===== config.mk =====
export PLATFORM = asap7
export DESIGN_NAME = param_universal_shift_reg_flat
export DESIGN_NICKNAME = d
export VERILOG_FILES = /design/src/rtl/param_universal_shift_reg_pkg.sv /design/src/rtl/param_universal_shift_reg_if.sv /design/src/rtl/param_universal_shift_reg.sv /design/src/flat_wrapper.sv
export SDC_FILE = /design/constraint.sdc
export NUM_CORES = 1
export LEC_CHECK = 0
export BUFFER_PORTS_ARGS = -buffer_cell BUFx4_ASAP7_75t_R
export CAP_MARGIN = 20
export CELL_PAD_IN_SITES_DETAIL_PLACEMENT = 0
export CELL_PAD_IN_SITES_GLOBAL_PLACEMENT = 1
export CORE_AREA = 1 1 8.1 8.3
export CORNER = TC
export CTS_CLUSTER_SIZE = 8
export DETAILED_ROUTE_END_ITERATION = 10
export DIE_AREA = 0 0 9.1 9.3
export HOLD_SLACK_MARGIN = 6.0
export PLACE_DENSITY = 0.65
export SLEW_MARGIN = 20
export SYNTH_ARGS = -nofsm -noshare
export SYNTH_HDL_FRONTEND = slang
export SYNTH_SLANG_ARGS = --single-unit

===== constraint.sdc =====
# times in ps, capacitances in fF
create_clock -name clk -period 240 [get_ports clk]
set_input_delay 36 -clock clk [delete_from_list [all_inputs] [get_ports clk]]
set_output_delay 36 -clock clk [all_outputs]
set_load 2 [all_outputs]

===== src/rtl/param_universal_shift_reg_pkg.sv =====
// Shared types for the universal shift register: operation encodings and
// burst state machine states.
package usr_pkg;

    typedef enum logic [2:0] {
        MODE_HOLD  = 3'b000,
        MODE_SHR   = 3'b001,
        MODE_SHL   = 3'b010,
        MODE_LOAD  = 3'b011,
        MODE_ROR   = 3'b100,
        MODE_ROL   = 3'b101,
        MODE_ASR   = 3'b110,
        MODE_BURST = 3'b111
    } usr_mode_e;

    typedef enum logic {
        IDLE,
        SHIFTING
    } usr_state_e;

endpackage


===== src/rtl/param_universal_shift_reg_if.sv =====
// Control/data bundle between the controller (master) and the shift
// register (slave).
interface param_universal_shift_reg_if #(
    parameter int WIDTH = 8,
    parameter int CNT_W = $clog2(WIDTH + 1)
);
    logic             en;
    logic [2:0]       mode;
    logic [WIDTH-1:0] din;
    logic             sir;
    logic             sil;
    logic [WIDTH-1:0] q;
    logic             so_r;
    logic             so_l;
    logic             busy;
    logic             done;
    logic [CNT_W-1:0] cnt;

    modport master (
        output en, mode, din, sir, sil,
        input  q, so_r, so_l, busy, done, cnt
    );

    modport slave (
        input  en, mode, din, sir, sil,
        output q, so_r, so_l, busy, done, cnt
    );
endinterface


===== src/rtl/param_universal_shift_reg.sv =====
// Universal shift register with rotate/arithmetic modes and a self-timed
// burst mode that serialises a loaded word LSB-first on so_r.
module param_universal_shift_reg
    import usr_pkg::*;
#(
    parameter int WIDTH = 8,
    parameter int CNT_W = $clog2(WIDTH + 1)
) (
    input logic clk,
    input logic rst,
    param_universal_shift_reg_if.slave bus
);

    usr_state_e       state_q, state_d;
    logic [WIDTH-1:0] q_q, q_d;
    logic [CNT_W-1:0] cnt_q, cnt_d;
    logic             done_q, done_d;

    always_ff @(posedge clk or negedge rst) begin
        if (!rst) begin
            state_q <= IDLE;
            q_q     <= '0;
            cnt_q   <= '0;
            done_q  <= 1'b0;
        end else begin
            state_q <= state_d;
            q_q     <= q_d;
            cnt_q   <= cnt_d;
            done_q  <= done_d;
        end
    end

    // done defaults low every edge, so it is a single-cycle pulse even when en is low.
    always_comb begin
        state_d = state_q;
        q_d     = q_q;
        cnt_d   = cnt_q;
        done_d  = 1'b0;
        case (state_q)
            IDLE: begin
                if (bus.en) begin
                    case (usr_mode_e'(bus.mode))
                        MODE_HOLD:  q_d = q_q;
                        MODE_SHR:   q_d = {bus.sir, q_q[WIDTH-1:1]};
                        MODE_SHL:   q_d = {q_q[WIDTH-2:0], bus.sil};
                        MODE_LOAD:  q_d = bus.din;
                        MODE_ROR:   q_d = {q_q[0], q_q[WIDTH-1:1]};
                        MODE_ROL:   q_d = {q_q[WIDTH-2:0], q_q[WIDTH-1]};
                        MODE_ASR:   q_d = {q_q[WIDTH-1], q_q[WIDTH-1:1]};
                        MODE_BURST: begin
                            q_d     = bus.din;
                            cnt_d   = CNT_W'(WIDTH);
                            state_d = SHIFTING;
                        end
                        default:    q_d = q_q;
                    endcase
                end
            end
            SHIFTING: begin
                if (bus.en) begin
                    q_d = {bus.sir, q_q[WIDTH-1:1]};
                    // Treat a zero count as finished too, so the counter can never wrap.
                    if (cnt_q <= CNT_W'(1)) begin
                        cnt_d   = '0;
                        state_d = IDLE;
                        done_d  = 1'b1;
                    end else begin
                        cnt_d = cnt_q - CNT_W'(1);
                    end
                end
            end
            default: state_d = IDLE;
        endcase
    end

    assign bus.q    = q_q;
    assign bus.so_r = q_q[0];
    assign bus.so_l = q_q[WIDTH-1];
    assign bus.busy = (state_q == SHIFTING);
    assign bus.done = done_q;
    assign bus.cnt  = cnt_q;

endmodule


===== src/flat_wrapper.sv =====
// flat-port wrapper written by rule: the top's interface ports become plain ports
module param_universal_shift_reg_flat import usr_pkg::*;
#(
    parameter int WIDTH = 8,
    parameter int CNT_W = $clog2(WIDTH + 1)
)
  (clk, rst, bus_en, bus_mode, bus_din, bus_sir, bus_sil, bus_q, bus_so_r, bus_so_l, bus_busy, bus_done, bus_cnt);
  param_universal_shift_reg_if #(.WIDTH(WIDTH), .CNT_W(CNT_W)) bus_i ();
  input logic clk;
  input logic rst;
  input wire logic [$bits(bus_i.en)-1:0] bus_en;
  input wire logic [$bits(bus_i.mode)-1:0] bus_mode;
  input wire logic [$bits(bus_i.din)-1:0] bus_din;
  input wire logic [$bits(bus_i.sir)-1:0] bus_sir;
  input wire logic [$bits(bus_i.sil)-1:0] bus_sil;
  output wire logic [$bits(bus_i.q)-1:0] bus_q;
  output wire logic [$bits(bus_i.so_r)-1:0] bus_so_r;
  output wire logic [$bits(bus_i.so_l)-1:0] bus_so_l;
  output wire logic [$bits(bus_i.busy)-1:0] bus_busy;
  output wire logic [$bits(bus_i.done)-1:0] bus_done;
  output wire logic [$bits(bus_i.cnt)-1:0] bus_cnt;
  assign bus_i.en = bus_en;
  assign bus_i.mode = bus_mode;
  assign bus_i.din = bus_din;
  assign bus_i.sir = bus_sir;
  assign bus_i.sil = bus_sil;
  assign bus_q = bus_i.q;
  assign bus_so_r = bus_i.so_r;
  assign bus_so_l = bus_i.so_l;
  assign bus_busy = bus_i.busy;
  assign bus_done = bus_i.done;
  assign bus_cnt = bus_i.cnt;
  param_universal_shift_reg #(.WIDTH(WIDTH), .CNT_W(CNT_W)) u_core (.clk(clk), .rst(rst), .bus(bus_i));
endmodule

===== asap7_excerpts/config.mk =====
# Some lines of asap7/config.mk
# A value set with ?= is a default, which the design's own settings replace.
export DONT_USE_CELLS          = *x1p*_ASAP7* *xp*_ASAP7*
export DONT_USE_CELLS          += SDF* ICG*
export MIN_ROUTING_LAYER       ?= M2
export MIN_CLK_ROUTING_LAYER   ?= M4
export MAX_ROUTING_LAYER       ?= M7

===== asap7_excerpts/tech.lef =====
# Some lines of asap7/lef/asap7_tech_1x_201209.lef
LAYER M2
  TYPE ROUTING ;
  DIRECTION HORIZONTAL ;
  WIDTH 0.018 ;
  PITCH 0.045 0.036 ;
END M2
LAYER M3
  TYPE ROUTING ;
  DIRECTION VERTICAL ;
  PITCH 0.036 ;
  WIDTH 0.018 ;
END M3
LAYER M4
  TYPE ROUTING ;
  DIRECTION HORIZONTAL ;
  PITCH 0.048 ;
  WIDTH 0.024 ;
END M4
LAYER M5
  TYPE ROUTING ;
  DIRECTION VERTICAL ;
  PITCH 0.048 ;
  WIDTH 0.024 ;
END M5
LAYER M6
  TYPE ROUTING ;
  DIRECTION HORIZONTAL ;
  PITCH 0.064 ;
  WIDTH 0.032 ;
END M6
LAYER M7
  TYPE ROUTING ;
  DIRECTION VERTICAL ;
  PITCH 0.064 ;
  WIDTH 0.032 ;
  TYPE ROUTING ;
  DIRECTION VERTICAL ;
END M7
# Some lines of asap7/lef/asap7sc7p5t_28_R_1x_220121a.lef
SITE asap7sc7p5t
  CLASS CORE ;
  SIZE 0.054 BY 0.270 ;
END asap7sc7p5t

===== asap7_excerpts/setRC.tcl =====
# Some lines of asap7/setRC.tcl
# kohm/um and fF/um, for estimates until the routed wires are extracted.
set_layer_rc -layer M2 -resistance 4.62311E-02 -capacitance 1.84542E-01
set_layer_rc -layer M3 -resistance 3.63251E-02 -capacitance 1.53955E-01
set_layer_rc -layer M4 -resistance 2.03083E-02 -capacitance 1.89434E-01
set_layer_rc -layer M5 -resistance 1.93005E-02 -capacitance 1.71593E-01
set_layer_rc -layer M6 -resistance 1.18619E-02 -capacitance 1.76146E-01
set_layer_rc -layer M7 -resistance 1.25311E-02 -capacitance 1.47030E-01
set_wire_rc -signal -resistance 3.23151E-02 -capacitance 1.73323E-01
set_wire_rc -clock -resistance 5.13971E-02 -capacitance 1.44549E-01

===== asap7_excerpts/cells.lib =====
/* Parts of the Liberty data used for synthesis and timing (excerpt, values as in the source).
   Cells: for some kinds of gate, the type with the most total area after synthesis (run 1). It also
   covers part of the worst setup path after layout (run 1). Some of that path's arcs have their
   delay table, in full. Units and nominal conditions, the same in each file, are given once.
   Everything else is left out. */
/* asap7/lib/NLDM/asap7sc7p5t_AO_RVT_TT_nldm_211120.lib.gz */
library (asap7sc7p5t_AO_RVT_TT_nldm_211120) {
  delay_model : table_lookup;
  capacitive_load_unit (1,ff);
  leakage_power_unit : "1pW";
  time_unit : "1ps";
  voltage_unit : "1V";
  nom_temperature : 25;
  nom_voltage : 0.7;
  operating_conditions (PVT_0P7V_25C) {
    process : 1;
    temperature : 25;
    voltage : 0.7;
  }
  cell (AO21x1_ASAP7_75t_R) {
    area : 0.08748;
    leakage_power () {
      value : 121.333;
    }
    pin (Y) {
      direction : output;
      function : "(A1 * A2) + (B)";
    }
    pin (A1) {
      direction : input;
      capacitance : 0.556025;
      rise_capacitance : 0.556025;
      fall_capacitance : 0.547479;
    }
    pin (A2) {
      direction : input;
      capacitance : 0.57002;
      rise_capacitance : 0.57002;
      fall_capacitance : 0.56961;
    }
    pin (B) {
      direction : input;
      capacitance : 0.570737;
      rise_capacitance : 0.56451;
      fall_capacitance : 0.570737;
    }
  }
}
/* asap7/lib/NLDM/asap7sc7p5t_INVBUF_RVT_TT_nldm_220122.lib.gz */
library (asap7sc7p5t_INVBUF_RVT_TT_nldm_211120) {
  lu_table_template (delay_template_7x7_x1) {
    variable_1 : input_net_transition;
    variable_2 : total_output_net_capacitance;
  }
  cell (BUFx4_ASAP7_75t_R) {
    area : 0.10206;
    pin (Y) {
      direction : output;
      function : "A";
      timing () {
        related_pin : "A";
        timing_sense : positive_unate;
        timing_type : combinational;
        cell_rise (delay_template_7x7_x1) {
          index_1 ("5, 10, 20, 40, 80, 160, 320");
          index_2 ("2.88, 5.76, 11.52, 23.04, 46.08, 92.16, 184.32");
          values ( \
            "23.7587, 27.5835, 34.109, 46.0553, 69.2477, 115.287, 207.132", \
            "25.4088, 29.4016, 35.8348, 47.7925, 71.0026, 117.017, 208.998", \
            "28.9771, 32.7854, 39.2986, 51.2578, 74.4463, 120.468, 212.361", \
            "35.6106, 39.4194, 45.9622, 57.8366, 80.9503, 126.823, 218.753", \
            "45.6689, 49.6695, 56.3117, 68.2579, 91.2404, 137.248, 229.125", \
            "59.2667, 63.6185, 70.3686, 82.6114, 105.562, 151.419, 242.973", \
            "76.7032, 81.6944, 89.2514, 101.57, 124.54, 170.265, 262.29" \
          );
        }
      }
    }
    pin (A) {
      direction : input;
      capacitance : 0.538751;
      rise_capacitance : 0.538751;
      fall_capacitance : 0.538594;
    }
  }
  cell (INVx2_ASAP7_75t_R) {
    area : 0.05832;
    pin (Y) {
      direction : output;
      function : "!A";
      timing () {
        related_pin : "A";
        timing_sense : negative_unate;
        timing_type : combinational;
        cell_rise (delay_template_7x7_x1) {
          index_1 ("5, 10, 20, 40, 80, 160, 320");
          index_2 ("1.44, 2.88, 5.76, 11.52, 23.04, 46.08, 92.16");
          values ( \
            "6.49347, 9.41474, 15.2047, 26.5584, 49.3146, 94.8683, 185.85", \
            "8.27935, 11.1874, 16.9408, 28.3718, 51.0889, 96.5722, 187.521", \
            "11.0707, 14.8192, 20.7805, 32.1129, 54.7735, 100.292, 191.147", \
            "14.8689, 20.0835, 27.8112, 39.6002, 62.1793, 107.58, 198.812", \
            "20.0249, 27.2426, 38.1003, 53.869, 77.4781, 122.866, 213.88", \
            "27.0267, 36.9854, 52.263, 74.0819, 105.708, 153.744, 243.782", \
            "36.7686, 50.5268, 71.2707, 101.886, 145.512, 209.626, 305.512" \
          );
        }
      }
    }
    pin (A) {
      direction : input;
      capacitance : 1.19281;
      rise_capacitance : 1.19281;
      fall_capacitance : 1.19161;
    }
  }
}
/* asap7/lib/NLDM/asap7sc7p5t_OA_RVT_TT_nldm_211120.lib.gz */
library (asap7sc7p5t_OA_RVT_TT_nldm_211120) {
  cell (OA21x2_ASAP7_75t_R) {
    area : 0.10206;
    leakage_power () {
      value : 177.822;
    }
    pin (Y) {
      direction : output;
      function : "(A1 * B) + (A2 * B)";
    }
    pin (A1) {
      direction : input;
      capacitance : 0.554684;
      rise_capacitance : 0.547145;
      fall_capacitance : 0.554684;
    }
    pin (A2) {
      direction : input;
      capacitance : 0.584891;
      rise_capacitance : 0.583924;
      fall_capacitance : 0.584891;
    }
    pin (B) {
      direction : input;
      capacitance : 0.572654;
      rise_capacitance : 0.572654;
      fall_capacitance : 0.565111;
    }
  }
}
/* asap7/lib/NLDM/asap7sc7p5t_SEQ_RVT_TT_nldm_220123.lib */
library (asap7sc7p5t_SEQ_RVT_TT_nldm_220123) {
  cell (DFFASRHQNx1_ASAP7_75t_R) {
    area : 0.37908;
    leakage_power () {
      value : 288.555;
    }
    pin (QN) {
      direction : output;
      function : "IQN";
    }
    pin (CLK) {
      direction : input;
      capacitance : 0.462899;
      rise_capacitance : 0.462899;
      fall_capacitance : 0.461096;
    }
    pin (D) {
      direction : input;
      capacitance : 0.561679;
      rise_capacitance : 0.561679;
      fall_capacitance : 0.558755;
    }
    pin (RESETN) {
      direction : input;
      capacitance : 0.73979;
      rise_capacitance : 0.73979;
      fall_capacitance : 0.737324;
    }
    pin (SETN) {
      direction : input;
      capacitance : 1.07945;
      rise_capacitance : 1.07724;
      fall_capacitance : 1.07945;
    }
    ff (IQN,IQNN) {
      clear : "!SETN";
      clocked_on : "CLK";
      next_state : "!D";
      preset : "!RESETN";
    }
  }
}
/* asap7/lib/NLDM/asap7sc7p5t_SIMPLE_RVT_TT_nldm_211120.lib.gz */
library (asap7sc7p5t_SIMPLE_RVT_TT_nldm_211120) {
  cell (NAND2x1_ASAP7_75t_R) {
    area : 0.08748;
    leakage_power () {
      value : 91.2355;
    }
    pin (Y) {
      direction : output;
      function : "(!A) + (!B)";
    }
    pin (A) {
      direction : input;
      capacitance : 0.990183;
      rise_capacitance : 0.990183;
      fall_capacitance : 0.953971;
    }
    pin (B) {
      direction : input;
      capacitance : 0.990331;
      rise_capacitance : 0.988843;
      fall_capacitance : 0.990331;
    }
  }
}

* Word level (Yosys, flattened, before mapping) *
Cells that the tools add are included.

word-level totals
  register bits after elaboration = 14
  input bits = 16
  output and inout bits = 16
  logic and storage cells = 42

cells by class
  $add $sub $neg = 1
  magnitude comparators = 1
  equal/unequal tests = 12
  mux-type cells = 17
  bitwise gates (word level) = 1
  reduce and logical (&&, ||, !) cells = 5

operators with widths
  kind                                                                   number
  8-bit case mux with 6 select lines                                     1
  4-bit 2-to-1 mux                                                       4
  8-bit 2-to-1 mux                                                       2
  8-bit case mux with 2 select lines                                     1
  3-bit equality test, second input constant                             4
  2-bit inequality test, second input constant                           5
  4-bit case mux with 2 select lines                                     1
  1-bit 2-to-1 mux                                                       7
  3-bit by 2-bit equality test with 1-bit output, second input constant  2
  3-bit AND reduction                                                    2
  4-bit by 1-bit <= comparator with 1-bit output, second input constant  1
  4-bit AND reduction                                                    1
  4-bit by 1-bit subtractor with 4-bit output, second input constant     1
  3-bit by 1-bit equality test with 1-bit output, second input constant  1
  3-bit logical NOT                                                      1
  1-bit case mux with 2 select lines                                     1
  2-bit OR reduction                                                     1
  1-bit inverter                                                         1

* Depth between registers and ports, before layout *
Gate-level depths: netlist (run 1).

  depth after elaboration = 5
  depth in mapped cells = 6

* Worst setup path after synthesis (run 1) *
Ideal clock, no wire load.

  path kind = flip-flop to flip-flop
  start = register u_core.state_q, in the netlist u_core.bus.busy
  end = register u_core.cnt_q[2], in the netlist u_core.bus.cnt[2]
  library setup time = 28.5 ps
  arrival = 192.5 ps
  data required time = 211.5 ps
  path slack = 19.0 ps
  stages on the path, launching flop included = 6
  buffers on the path = 0
  cell sequence = DFFASRHQNx1 -> INVx2 -> OA21x2 -> NAND2x1 -> OR4x1 -> OAI21x1

between the ends
  longest elaborated chain between the ends = 3
  elaborated cells between the ends (all ways) = 6
  classes of those cells = eq/ne (3); mux (1); bitwise (1); reduce/logical (1)

RTL lines
  element                          RTL line                         RTL
  from (decl)                      param_universal_shift_reg.sv:14  usr_state_e state_q, state_d;
  from (signal assigned)           param_universal_shift_reg.sv:26  state_q <= state_d;
  1-bit inverter                   param_universal_shift_reg.sv:39  case (state_q)
  2-bit inequality test (no line)  --
  3-bit AND reduction (no line)    --
  to (signal assigned)             param_universal_shift_reg.sv:28  cnt_q <= cnt_d;
  to (decl)                        param_universal_shift_reg.sv:16  logic [CNT_W-1:0] cnt_q, cnt_d;

Several ways; a longest one is shown, not always the timed one.
A chain may end at the register's enable or synchronous reset.

* Worst setup path in the final report (run 1) *
  start = register u_core.state_q, in the netlist u_core.bus.busy
  end = output port bus_busy

RTL lines
  element    RTL line            RTL
  to (decl)  flat_wrapper.sv:19  output wire logic [$bits(bus_i.busy)-1:0] bus_busy;

No word-level cell between the ends.

* The excerpt's cells in the synthesized netlist (run 1) *
cells by type
  cell type         number  area of all instances (µm²)
  DFFASRHQNx1       14      5.307
  AO21x1            16      1.400
  OA21x2            12      1.225
  NAND2x1           11      0.962
  INVx2             1       0.058
  other types (21)  60      5.336
  all cells         114     14.288

* Worst setup path after layout (run 1), arc by arc *
Loads are pin plus wire capacitance. Wire resistance can move a delay away from a plain table lookup.

launch
  path kind = flip-flop to output port
  launch clock arrival = 42.4 ps

arc by arc
  cell type    arc        edge in and out  wire delay to the input (ps)  input transition (ps)  load capacitance (fF)  cell delay (ps)
  DFFASRHQNx1  CLK -> QN  rise -> fall     0.0                           26.7                   1.87                   67.8
  INVx2        A -> Y     fall -> rise     0.1                           31.5                   1.23                   12.6
  BUFx3        A -> Y     rise -> rise     0.1                           13.5                   6.88                   26.0
  BUFx4        A -> Y     rise -> rise     1.0                           25.4                   2.15                   29.7

end of the path
  arrival = 180.0 ps
  data required time = 204.0 ps
  path slack = 24.0 ps

==> out/metrics.cfg, run 1 <==
[place]
dp.cells = 206
numPortBuffers = 31
dpl_worst_slack_ps = 24.17
place_congestion = 0.4850
hpwl_um = 248.1

[route]
wl_per_cell_um = 1.451
wl_m3_um = 143
drt_wl_total_um = 309
routed-wl-m4_um = 24
drt_iter0_markers = 17
detail-route-antenna-nets = 0
drcViolationCount = 0
m2Wirelength_um = 123
via_per_inst = 5.540
firstDrtPassIters = 2
num_vias = 1180

[global_routing]
grt_overflow = 0
grt_max_degree = 15
grtUsageTotal_pct = 4.866
grt_pass1_vias = 1119
grt_pass1_wl_um = 516

[setup_path]
worst_path_max_delay_cell = DFFASRHQNx1
crit_arrival_ps = 180
cp_data_required_time_ps = 204
crit_chain = INVx2 -> BUFx3 -> BUFx4
critPathCaptureType = output port
crit_path_max_incr_delay_ps = 68
path_class = reg2out
cp_max_fo = 9
worstSetupStartpointType = flop
cp_num_buf_inv = 3
path_delay_family = buffers and inverters

[floorplanning]
die_area_um2 = 84.63
initial_core_util_pct = 28.77
rows = 26
dieHeight_um = 9.300
fp.dieW_um = 9.100
io_pins = 32
core_um2 = 49.66

[power_and_ir_drop]
pwr_density_cell_mw_per_mm2 = 20410
clockPowerShare_pct = 12.3
power_frac_seq_pct = 34.0
comb_power_share_pct = 53.7
vdd_drop_max_mv = 2.536
p_sw_uw = 157.5
p_int_uw = 246.9
switching_share_pct = 38.95
leakagePower_nw = 14.88

[synth]
synthFlopType = DFFASRHQNx1
synth_top_cell_by_area = DFFASRHQNx1
yosys.area.top_type_share_pct = 37.14
syn_area_per_cell_um2 = 0.1253
ys_seq_area_share_pct = 37.14
ys_ff_latch = 14
yosysWarnings = 1
syn_area_um2 = 14.29
synthCells = 114
synth_commonest_cells = 18 x INVx1, 16 x AO21x1, 14 x DFFASRHQNx1, 12 x OA21x2, 11 x NAND2x1
yosysMostFrequentCell = INVx1
synthArstFlopShare_pct = 100.0
synth_area_leaders = DFFASRHQNx1 37%, AO21x1 9.8%, OA21x2 8.6%
synth_cell_types = 26

[sta]
fin_crit_sh_pct = 90.00
fin_setup_tns_ps = 0
worst_pin_slew_ps = 82.00
report.final.slew_viol_count = 0
hold_ws_ps = 20.86
fmax_mhz = 4630
skew_ps = 3.003
period_needed_ps = 216.0
setup_violations = 0
slew_headroom_pct = 74.37
rsz0062_at_grt = no
worst_slack_ps = 24.01
hold_viol = 0

[clock_network]
h-tree-depth = 1
clk_pin_slew_ps = 27
cts_sinks = 14
clock_latency_ps = 42
numCtsBuffers = 3
cts_tree = built
clockBufferDepth = 2
cts_root_buf = BUFx2

[final_layout]
layout.cells.non_filler = 213
final_core_util_pct = 39.90
syn_to_final_growth_pct = 38.68
drive_gt1_share_pct = 39.13
antenna_cells = 0
finalNetCount = 178

[hold_path]
hp-class = in2reg

[run]
maxCapViolations = 0

[run_status]
status = finished, final reports clean

[worst reg2reg max path, delay by kind of cell, from the launching register on]
kind | cells | stage delay, ps
AO/OA/AOI/OAI | 3 | 79
buffers and inverters | 1 | 26
flip-flops | 1 | 66
AND/OR/NAND/NOR | 1 | 15
[registers in the layout (all words and copies together) (netlist names)]
register,count
u_core.bus.q,8
u_core.bus.cnt,4
u_core.bus.done,1
u_core.bus.busy,1
[layer usage]
metal / track usage, % / part of all wire [%]
M2: 11.12 / 40
M3: 8.731 / 46
M4: 1.408 / 7.8
M5: 2.703 / 5.8
M6: 0 / 0
M7: 0 / 0
[power by group through the flow]
stage               registers (mW)  logic [mW]  clock network (mW)
floorplan                    0.135       0.141                   0
global placement             0.142       0.213                   0
detailed placement           0.142       0.214                   0
CTS                          0.140       0.215              0.0509
global route                 0.141       0.229              0.0529
finish                       0.137       0.217              0.0495
[placed cells by master, fill, tap and decap left out]
master / instances
BUFx4: 31
INVx1: 18
AO21x1: 16
DFFASRHQNx1: 14
TIEHIx1: 14
OA21x2: 12
NAND2x1: 11
OAI21x1: 6
AOI22x1: 6
AND3x1: 5
BUFx2: 5
AND2x2: 3
BUFx3: 3
OR4x1: 2
OA211x2: 2
AOI21x1: 2
INVx2: 1
OR2x2: 1
OR3x2: 1
AND2x4: 1
OR3x1: 1
XOR2x2: 1
NOR2x1: 1
AND4x1: 1
AO32x1: 1
OA22x2: 1
BUFx8: 1
[kinds of logic after synthesis]
family,after synthesis,synth area share (%)
compound gates,46,34.49
xor+xnor,1,1.122
buf+inv,25,9.592
flops,14,37.14
other cells,1,0.3061
simple gates,27,17.35
[cell type report]
type / instances / area (um^2)
Tie cell: 14 / 0.6124
Tap cell: 52 / 1.516
Inverter: 19 / 0.8456
Sequential cell: 14 / 5.307
Timing Repair Buffer: 36 / 3.572
Clock buffer: 4 / 0.3937
Fill cell: 273 / 29.85
Multi-Input combinational cell: 74 / 7.567
[path summary, 6_finish.rpt]
path / startpoint / to / slack, ps / cells past startpoint
worst max-delay path: u_core.bus.busy$_DFF_PN0_ / bus_busy / 24 / 3
worst min-delay path: bus_en / u_core.bus.done$_DFF_PN0_ / 21 / 2
worst max register to register: u_core.bus.busy$_DFF_PN0_ / u_core.bus.q[1]$_DFFE_PN0P_ / 34 / 5
worst min register to register: u_core.bus.cnt[0]$_DFFE_PN0P_ / u_core.bus.cnt[0]$_DFFE_PN0P_ / 62 / 1
max in group asynchronous: rst / u_core.bus.q[4]$_DFFE_PN0P_ / 201 / 3
min in group asynchronous: rst / u_core.bus.cnt[0]$_DFFE_PN0P_ / 22 / 3
[timing repair]
| action | 4_1_cts | 5_1_grt |
|---|---|---|
| hold buffers | 1 | 1 |
| setup buffers | 0 | 1 |
| hold endpoints to repair | 14 | 2 |
| resized for setup | 0 | 0 |
| endpoints found under the setup margin | 0 | 1 |
[per-stage QoR]
| stage | power (mW) | instance area (um^2) |
|---|---|---|
| floorplan | 0.2761 | 14.86 |
| global placement | 0.3553 | 19.19 |
| detailed placement | 0.3565 | 19.19 |
| CTS | 0.4060 | 19.65 |
| global route | 0.4228 | 19.81 |
| finish | 0.4043 | 19.81 |
Power figures use the tool's default switching activity.
==> inputs of run 2 (changes only) <==
==> constraint.sdc (replaced) <==
# times in ps, capacitances in fF
create_clock -name clk -period 266 [get_ports clk]
set_input_delay 39.9 -clock clk [delete_from_list [all_inputs] [get_ports clk]]
set_output_delay 39.9 -clock clk [all_outputs]
set_load 2 [all_outputs]
==> out/metrics.cfg, run 2 (synthesis results as in run 1) <==
[run_status]
status = finished, final reports clean

[global_routing]
grt_pass1_vias = 1145  ; +2.3%
grt_max_degree = 15  ; unchanged
grtUsageTotal_pct = 4.961  ; +0.095 points
grt_overflow = 0  ; unchanged
grt_pass1_wl_um = 523  ; +1.4%

[power_and_ir_drop]
vdd_drop_max_mv = 2.282  ; -10%
pwr_density_cell_mw_per_mm2 = 18440  ; -9.7%
leakagePower_nw = 14.67  ; -1.4%
total_power_uw = 362.4  ; -10%

[place]
dp.cells = 206  ; unchanged
place_congestion = 0.4850  ; unchanged
placed_area_um2 = 19.19  ; unchanged
numPortBuffers = 31  ; unchanged
hpwl_um = 253.2  ; +2.1%

[sta]
period_needed_ps = 239.9
rsz0062_at_grt = no
report.final.slew_viol_count = 0  ; unchanged
hold_viol = 0  ; unchanged
fin_setup_tns_ps = 0  ; unchanged
fmax_mhz = 4168
worst_pin_slew_ps = 81.61  ; -0.3939 ps
skew_ps = 3.038  ; +0.03519 ps
slew_headroom_pct = 74.50  ; +0.12 points
setup_violations = 0  ; unchanged
fin_crit_sh_pct = 90.20

[route]
m2Wirelength_um = 122  ; -0.81%
drt_wl_total_um = 321  ; +3.9%
routed-wl-m4_um = 30  ; +25%
num_vias = 1192  ; +1.0%
detail-route-antenna-nets = 0  ; unchanged
drcViolationCount = 0  ; unchanged
firstDrtPassIters = 2  ; unchanged
via_per_inst = 5.649  ; +2.0%
wl_per_cell_um = 1.521  ; +4.9%
drt_iter0_markers = 15  ; -2
wl_m3_um = 145  ; +1.4%

[final_layout]
finalNetCount = 176  ; -1.1%
regArea_um2 = 5.307  ; unchanged
drive_gt1_share_pct = 38.36  ; -0.77 points
layout.cells.non_filler = 211  ; -0.94%
antenna_cells = 0  ; unchanged
final_core_util_pct = 39.58  ; -0.32 points
multi_input_area_um2 = 7.567  ; unchanged
fin_area_um2 = 19.65  ; -0.81%
final_cell_mix = 31 x BUFx4, 18 x INVx1, 16 x AO21x1
fillers = 287  ; +5.1%
syn_to_final_growth_pct = 37.55
largest_reg_flops = 8  ; unchanged
final_common_cell = BUFx4

[setup_path]
cp_num_buf_inv = 3  ; unchanged
crit_arrival_ps = 200  ; +20 ps
crit_chain = INVx2 -> BUFx3 -> BUFx4
cp_data_required_time_ps = 226  ; +22 ps
crit_path_max_incr_delay_ps = 83  ; +15 ps
path_delay_family = flip-flops
critPathCaptureType = output port
cp_max_fo = 9  ; unchanged
worst_path_max_delay_cell = DFFASRHQNx1
worstSetupStartpointType = flop
path_class = reg2out

[floorplanning]
io_pins = 32  ; unchanged
die_area_um2 = 84.63  ; unchanged
initial_core_util_pct = 28.77  ; unchanged
rows = 26  ; unchanged
fp.dieW_um = 9.100  ; unchanged
core_um2 = 49.66  ; unchanged
dieHeight_um = 9.300  ; unchanged

[hold_path]
hp-class = in2async

[clock_network]
clockBufferDepth = 2  ; unchanged
h-tree-depth = 1  ; unchanged
clk_pin_slew_ps = 26  ; about the same
numCtsBuffers = 3  ; unchanged
clock_latency_ps = 42  ; about the same
cts_tree = built
cts_resized = 0  ; unchanged
cts_root_buf = BUFx2
cts_sinks = 14  ; unchanged

[run]
maxCapViolations = 0  ; unchanged

run 2: cell types whose count changed in the layout (fill, tap and decap cells not counted):
cell / delta
BUFx2: -1
BUFx3: -1
run 2: final timing paths:
check | depth (start not counted) | startpoint | to | slack [ps]
max | 3 | u_core.bus.busy$_DFF_PN0_ | bus_busy | 26
min | 2 | rst | u_core.bus.cnt[0]$_DFFE_PN0P_ | 10
max reg2reg | 5 | u_core.bus.busy$_DFF_PN0_ | u_core.bus.cnt[2]$_DFFE_PN0P_ | 54
min reg2reg | 1 | u_core.bus.cnt[0]$_DFFE_PN0P_ | u_core.bus.cnt[0]$_DFFE_PN0P_ | 62
max in group asynchronous | 2 | rst | u_core.bus.q[6]$_DFFE_PN0P_ | 239
min in group clk | 2 | bus_en | u_core.bus.done$_DFF_PN0_ | 26
run 2: what timing repair did:
item	4_1_cts	5_1_grt
setup buffers	0	0
endpoints found under the hold margin	14	0
hold buffers	1	0
run 2: power by group:
part | internal (mW) | total, mW | leakage (nW) | switching (mW)
Sequential | 0.0937 | 0.126 | 2.41 | 0.0327
Clock | 0.0241 | 0.0446 | 0.443 | 0.0205
Combinational | 0.102 | 0.191 | 11.8 | 0.0890
run 2: worst register-to-register path, stage delays in order (launching register included):
cell,delay [ps]
DFFASRHQNx1,83
INVx2,16
OA21x2,31
NAND2x1,14
OR4x1,42
OAI21x1,10
run 2: layer usage:
metal,vias to the layer above,GRT usage (%),share of wire [%]
M7,-,0,0
M6,0,0,0
M5,0,2.803,6.9
M4,24,1.459,9.3
M3,62,8.620,45
M2,645,11.62,38
M1,461,-,-
run 2: per-stage QoR:
step                setup slack (ps)  hold slack, ps
detailed placement             46.19           46.93
global route                   18.07           10.06
finish                         26.08           10.25
global placement               48.31           46.96
CTS                            25.83           9.678
floorplan                      44.96           18.74
run 2: area by class of cell:
cell class	count	area share (%)
Timing Repair Buffer	34	17.36
Clock buffer	4	2.003
Tap cell	52	7.715
Multi-Input combinational cell	74	38.50
Inverter	19	4.303
Tie cell	14	3.116
Sequential cell	14	27.00
==> inputs of run 3 (changes only) <==
--- a/config.mk
+++ b/config.mk
@@ -5,7 +5,7 @@
 export SDC_FILE = /design/constraint.sdc
 export NUM_CORES = 1
 export LEC_CHECK = 0
-export BUFFER_PORTS_ARGS = -buffer_cell BUFx4_ASAP7_75t_R
+export BUFFER_PORTS_ARGS = -buffer_cell BUFx2_ASAP7_75t_R
 export CAP_MARGIN = 20
 export CELL_PAD_IN_SITES_DETAIL_PLACEMENT = 0
 export CELL_PAD_IN_SITES_GLOBAL_PLACEMENT = 1
==> out/metrics.cfg, run 3 (synthesis results as in run 1) <==
[run_status]
status = finished, final reports clean

[setup_path]
crit_chain = INVx2 -> BUFx3 -> BUFx2
crit_arrival_ps = 191  ; -9 ps
path_class = reg2out
worst_path_max_delay_cell = DFFASRHQNx1
cp_data_required_time_ps = 226  ; about the same
critPathCaptureType = output port
path_delay_family = flip-flops
cp_num_buf_inv = 3  ; unchanged
cp_max_fo = 9  ; unchanged
worstSetupStartpointType = flop
crit_path_max_incr_delay_ps = 81  ; -2 ps

[route]
wl_per_cell_um = 1.433  ; -5.8%
detail-route-antenna-nets = 0  ; unchanged
via_per_inst = 5.438  ; -3.7%
num_vias = 1142  ; -4.2%
firstDrtPassIters = 2  ; unchanged
drt_wl_total_um = 301  ; -6.2%
drt_iter0_markers = 47  ; +32
drcViolationCount = 0  ; unchanged

[place]
dp.cells = 206  ; unchanged
hpwl_um = 243.3  ; -3.9%
numPortBuffers = 31  ; unchanged
place_congestion = 0.4865  ; +0.31%

[clock_network]
cts_root_buf = BUFx2
numCtsBuffers = 3  ; unchanged
h-tree-depth = 1  ; unchanged
cts_sinks = 14  ; unchanged
cts_setup_buffers = 0  ; unchanged
cts_resized = 0  ; unchanged
cts_tree = built
clock_latency_ps = 41  ; about the same
clockBufferDepth = 2  ; unchanged
holdBufCountCts = 1  ; unchanged
clk_pin_slew_ps = 24  ; -2 ps

[final_layout]
antenna_cells = 0  ; unchanged
largest_reg_flops = 8  ; unchanged
syn_to_final_growth_pct = 30.00
drive_gt1_share_pct = 37.97  ; -0.39 points
final_core_util_pct = 37.40  ; -2.2 points
layout.cells.non_filler = 210  ; -0.47%
final_common_cell = BUFx2
finalNetCount = 176  ; unchanged
fillers = 274  ; -4.5%
final_cell_mix = 35 x BUFx2, 18 x INVx1, 16 x AO21x1

[sta]
fin_crit_sh_pct = 86.69  ; -3.5 points
skew_ps = 2.659  ; -0.3786 ps
slew_headroom_pct = 74.02  ; -0.47 points
fmax_mhz = 4337  ; +4.0%
setup_violations = 0  ; unchanged
report.final.slew_viol_count = 0  ; unchanged
rsz0062_at_grt = no
hold_viol = 0  ; unchanged
period_needed_ps = 230.6  ; -9.321 ps
worst_pin_slew_ps = 83.12  ; +1.514 ps
hold_ws_ps = 13.40  ; +3.151 ps
fin_setup_tns_ps = 0  ; unchanged

[power_and_ir_drop]
pwr_density_cell_mw_per_mm2 = 17600  ; -4.5%
vdd_drop_max_mv = 2.378  ; +4.2%
leakagePower_nw = 12.67  ; -14%
total_power_uw = 326.9  ; -9.8%

[global_routing]
grt_pass1_vias = 1143  ; -0.17%
grt_pass1_wl_um = 514  ; -1.7%
grt_max_degree = 15  ; unchanged
grtUsageTotal_pct = 4.910  ; -0.051 points
grt_overflow = 0  ; unchanged

[run]
maxCapViolations = 0  ; unchanged

[floorplanning]
io_pins = 32  ; unchanged
core_um2 = 49.66  ; unchanged
fp.dieW_um = 9.100  ; unchanged
rows = 26  ; unchanged
dieHeight_um = 9.300  ; unchanged
die_area_um2 = 84.63  ; unchanged
initial_core_util_pct = 28.77  ; unchanged

[hold_path]
hp-class = in2async

## run 3: cell types whose count changed in the layout (fill, tap and decap cells not counted)
cell and change:
BUFx2 +31, BUFx4 -31, BUFx8 -1
## run 3: worst paths after layout
kind	from	end	slack, ps	cells past startpoint
setup / recovery	u_core.bus.busy$_DFF_PN0_	bus_busy	35	3
hold / removal	rst	u_core.bus.cnt[0]$_DFFE_PN0P_	13	2
setup reg to reg	u_core.bus.busy$_DFF_PN0_	u_core.bus.cnt[2]$_DFFE_PN0P_	58	5
hold reg to reg	u_core.bus.cnt[0]$_DFFE_PN0P_	u_core.bus.cnt[0]$_DFFE_PN0P_	62	1
max in group asynchronous	rst	u_core.bus.q[3]$_DFFE_PN0P_	232	2
min in group clk	bus_en	u_core.bus.done$_DFF_PN0_	24	2
## run 3: area by class of cell
| cell class | instances | area, um^2 | share of cell area (%) |
|---|---|---|---|
| Timing Repair Buffer | 34 | 2.508 | 13.50 |
| Tap cell | 52 | 1.516 | 8.163 |
| Sequential cell | 14 | 5.307 | 28.57 |
| Tie cell | 14 | 0.6124 | 3.297 |
| Inverter | 19 | 0.8456 | 4.553 |
| Multi-Input combinational cell | 74 | 7.567 | 40.74 |
| Clock buffer | 3 | 0.2187 | 1.177 |
## run 3: worst register-to-register path: stages (launching register included)
cell         delay, ps
DFFASRHQNx1         81
INVx2               16
OA21x2              31
NAND2x1             14
OR4x1               42
OAI21x1             10
## run 3: metal layers
layer / wire (um) / vias up / track usage (%)
M7: 0 / - / 0
M6: 0 / 0 / 0
M5: 21 / 0 / 3.103
M4: 24 / 20 / 1.459
M3: 138 / 60 / 8.509
M2: 116 / 602 / 11.23
M1: - / 460 / -
## run 3: where the power goes
| group | leakage (nW) | switching [mW] | internal, mW |
|---|---|---|---|
| registers | 2.41 | 0.0322 | 0.0938 |
| clock network | 0.205 | 0.0188 | 0.0117 |
| logic | 10.1 | 0.0882 | 0.0822 |
| total | 12.7 | 0.139 | 0.188 |
## run 3: per-stage QoR
step           instance area, um^2  setup slack, ps
2_1_floorplan                14.86            44.96
3_3_place_gp                 18.28            46.79
3_5_place_dp                 18.28            45.13
4_1_cts                      18.57            32.60
5_1_grt                      18.57            25.33
6_report                     18.57            35.40
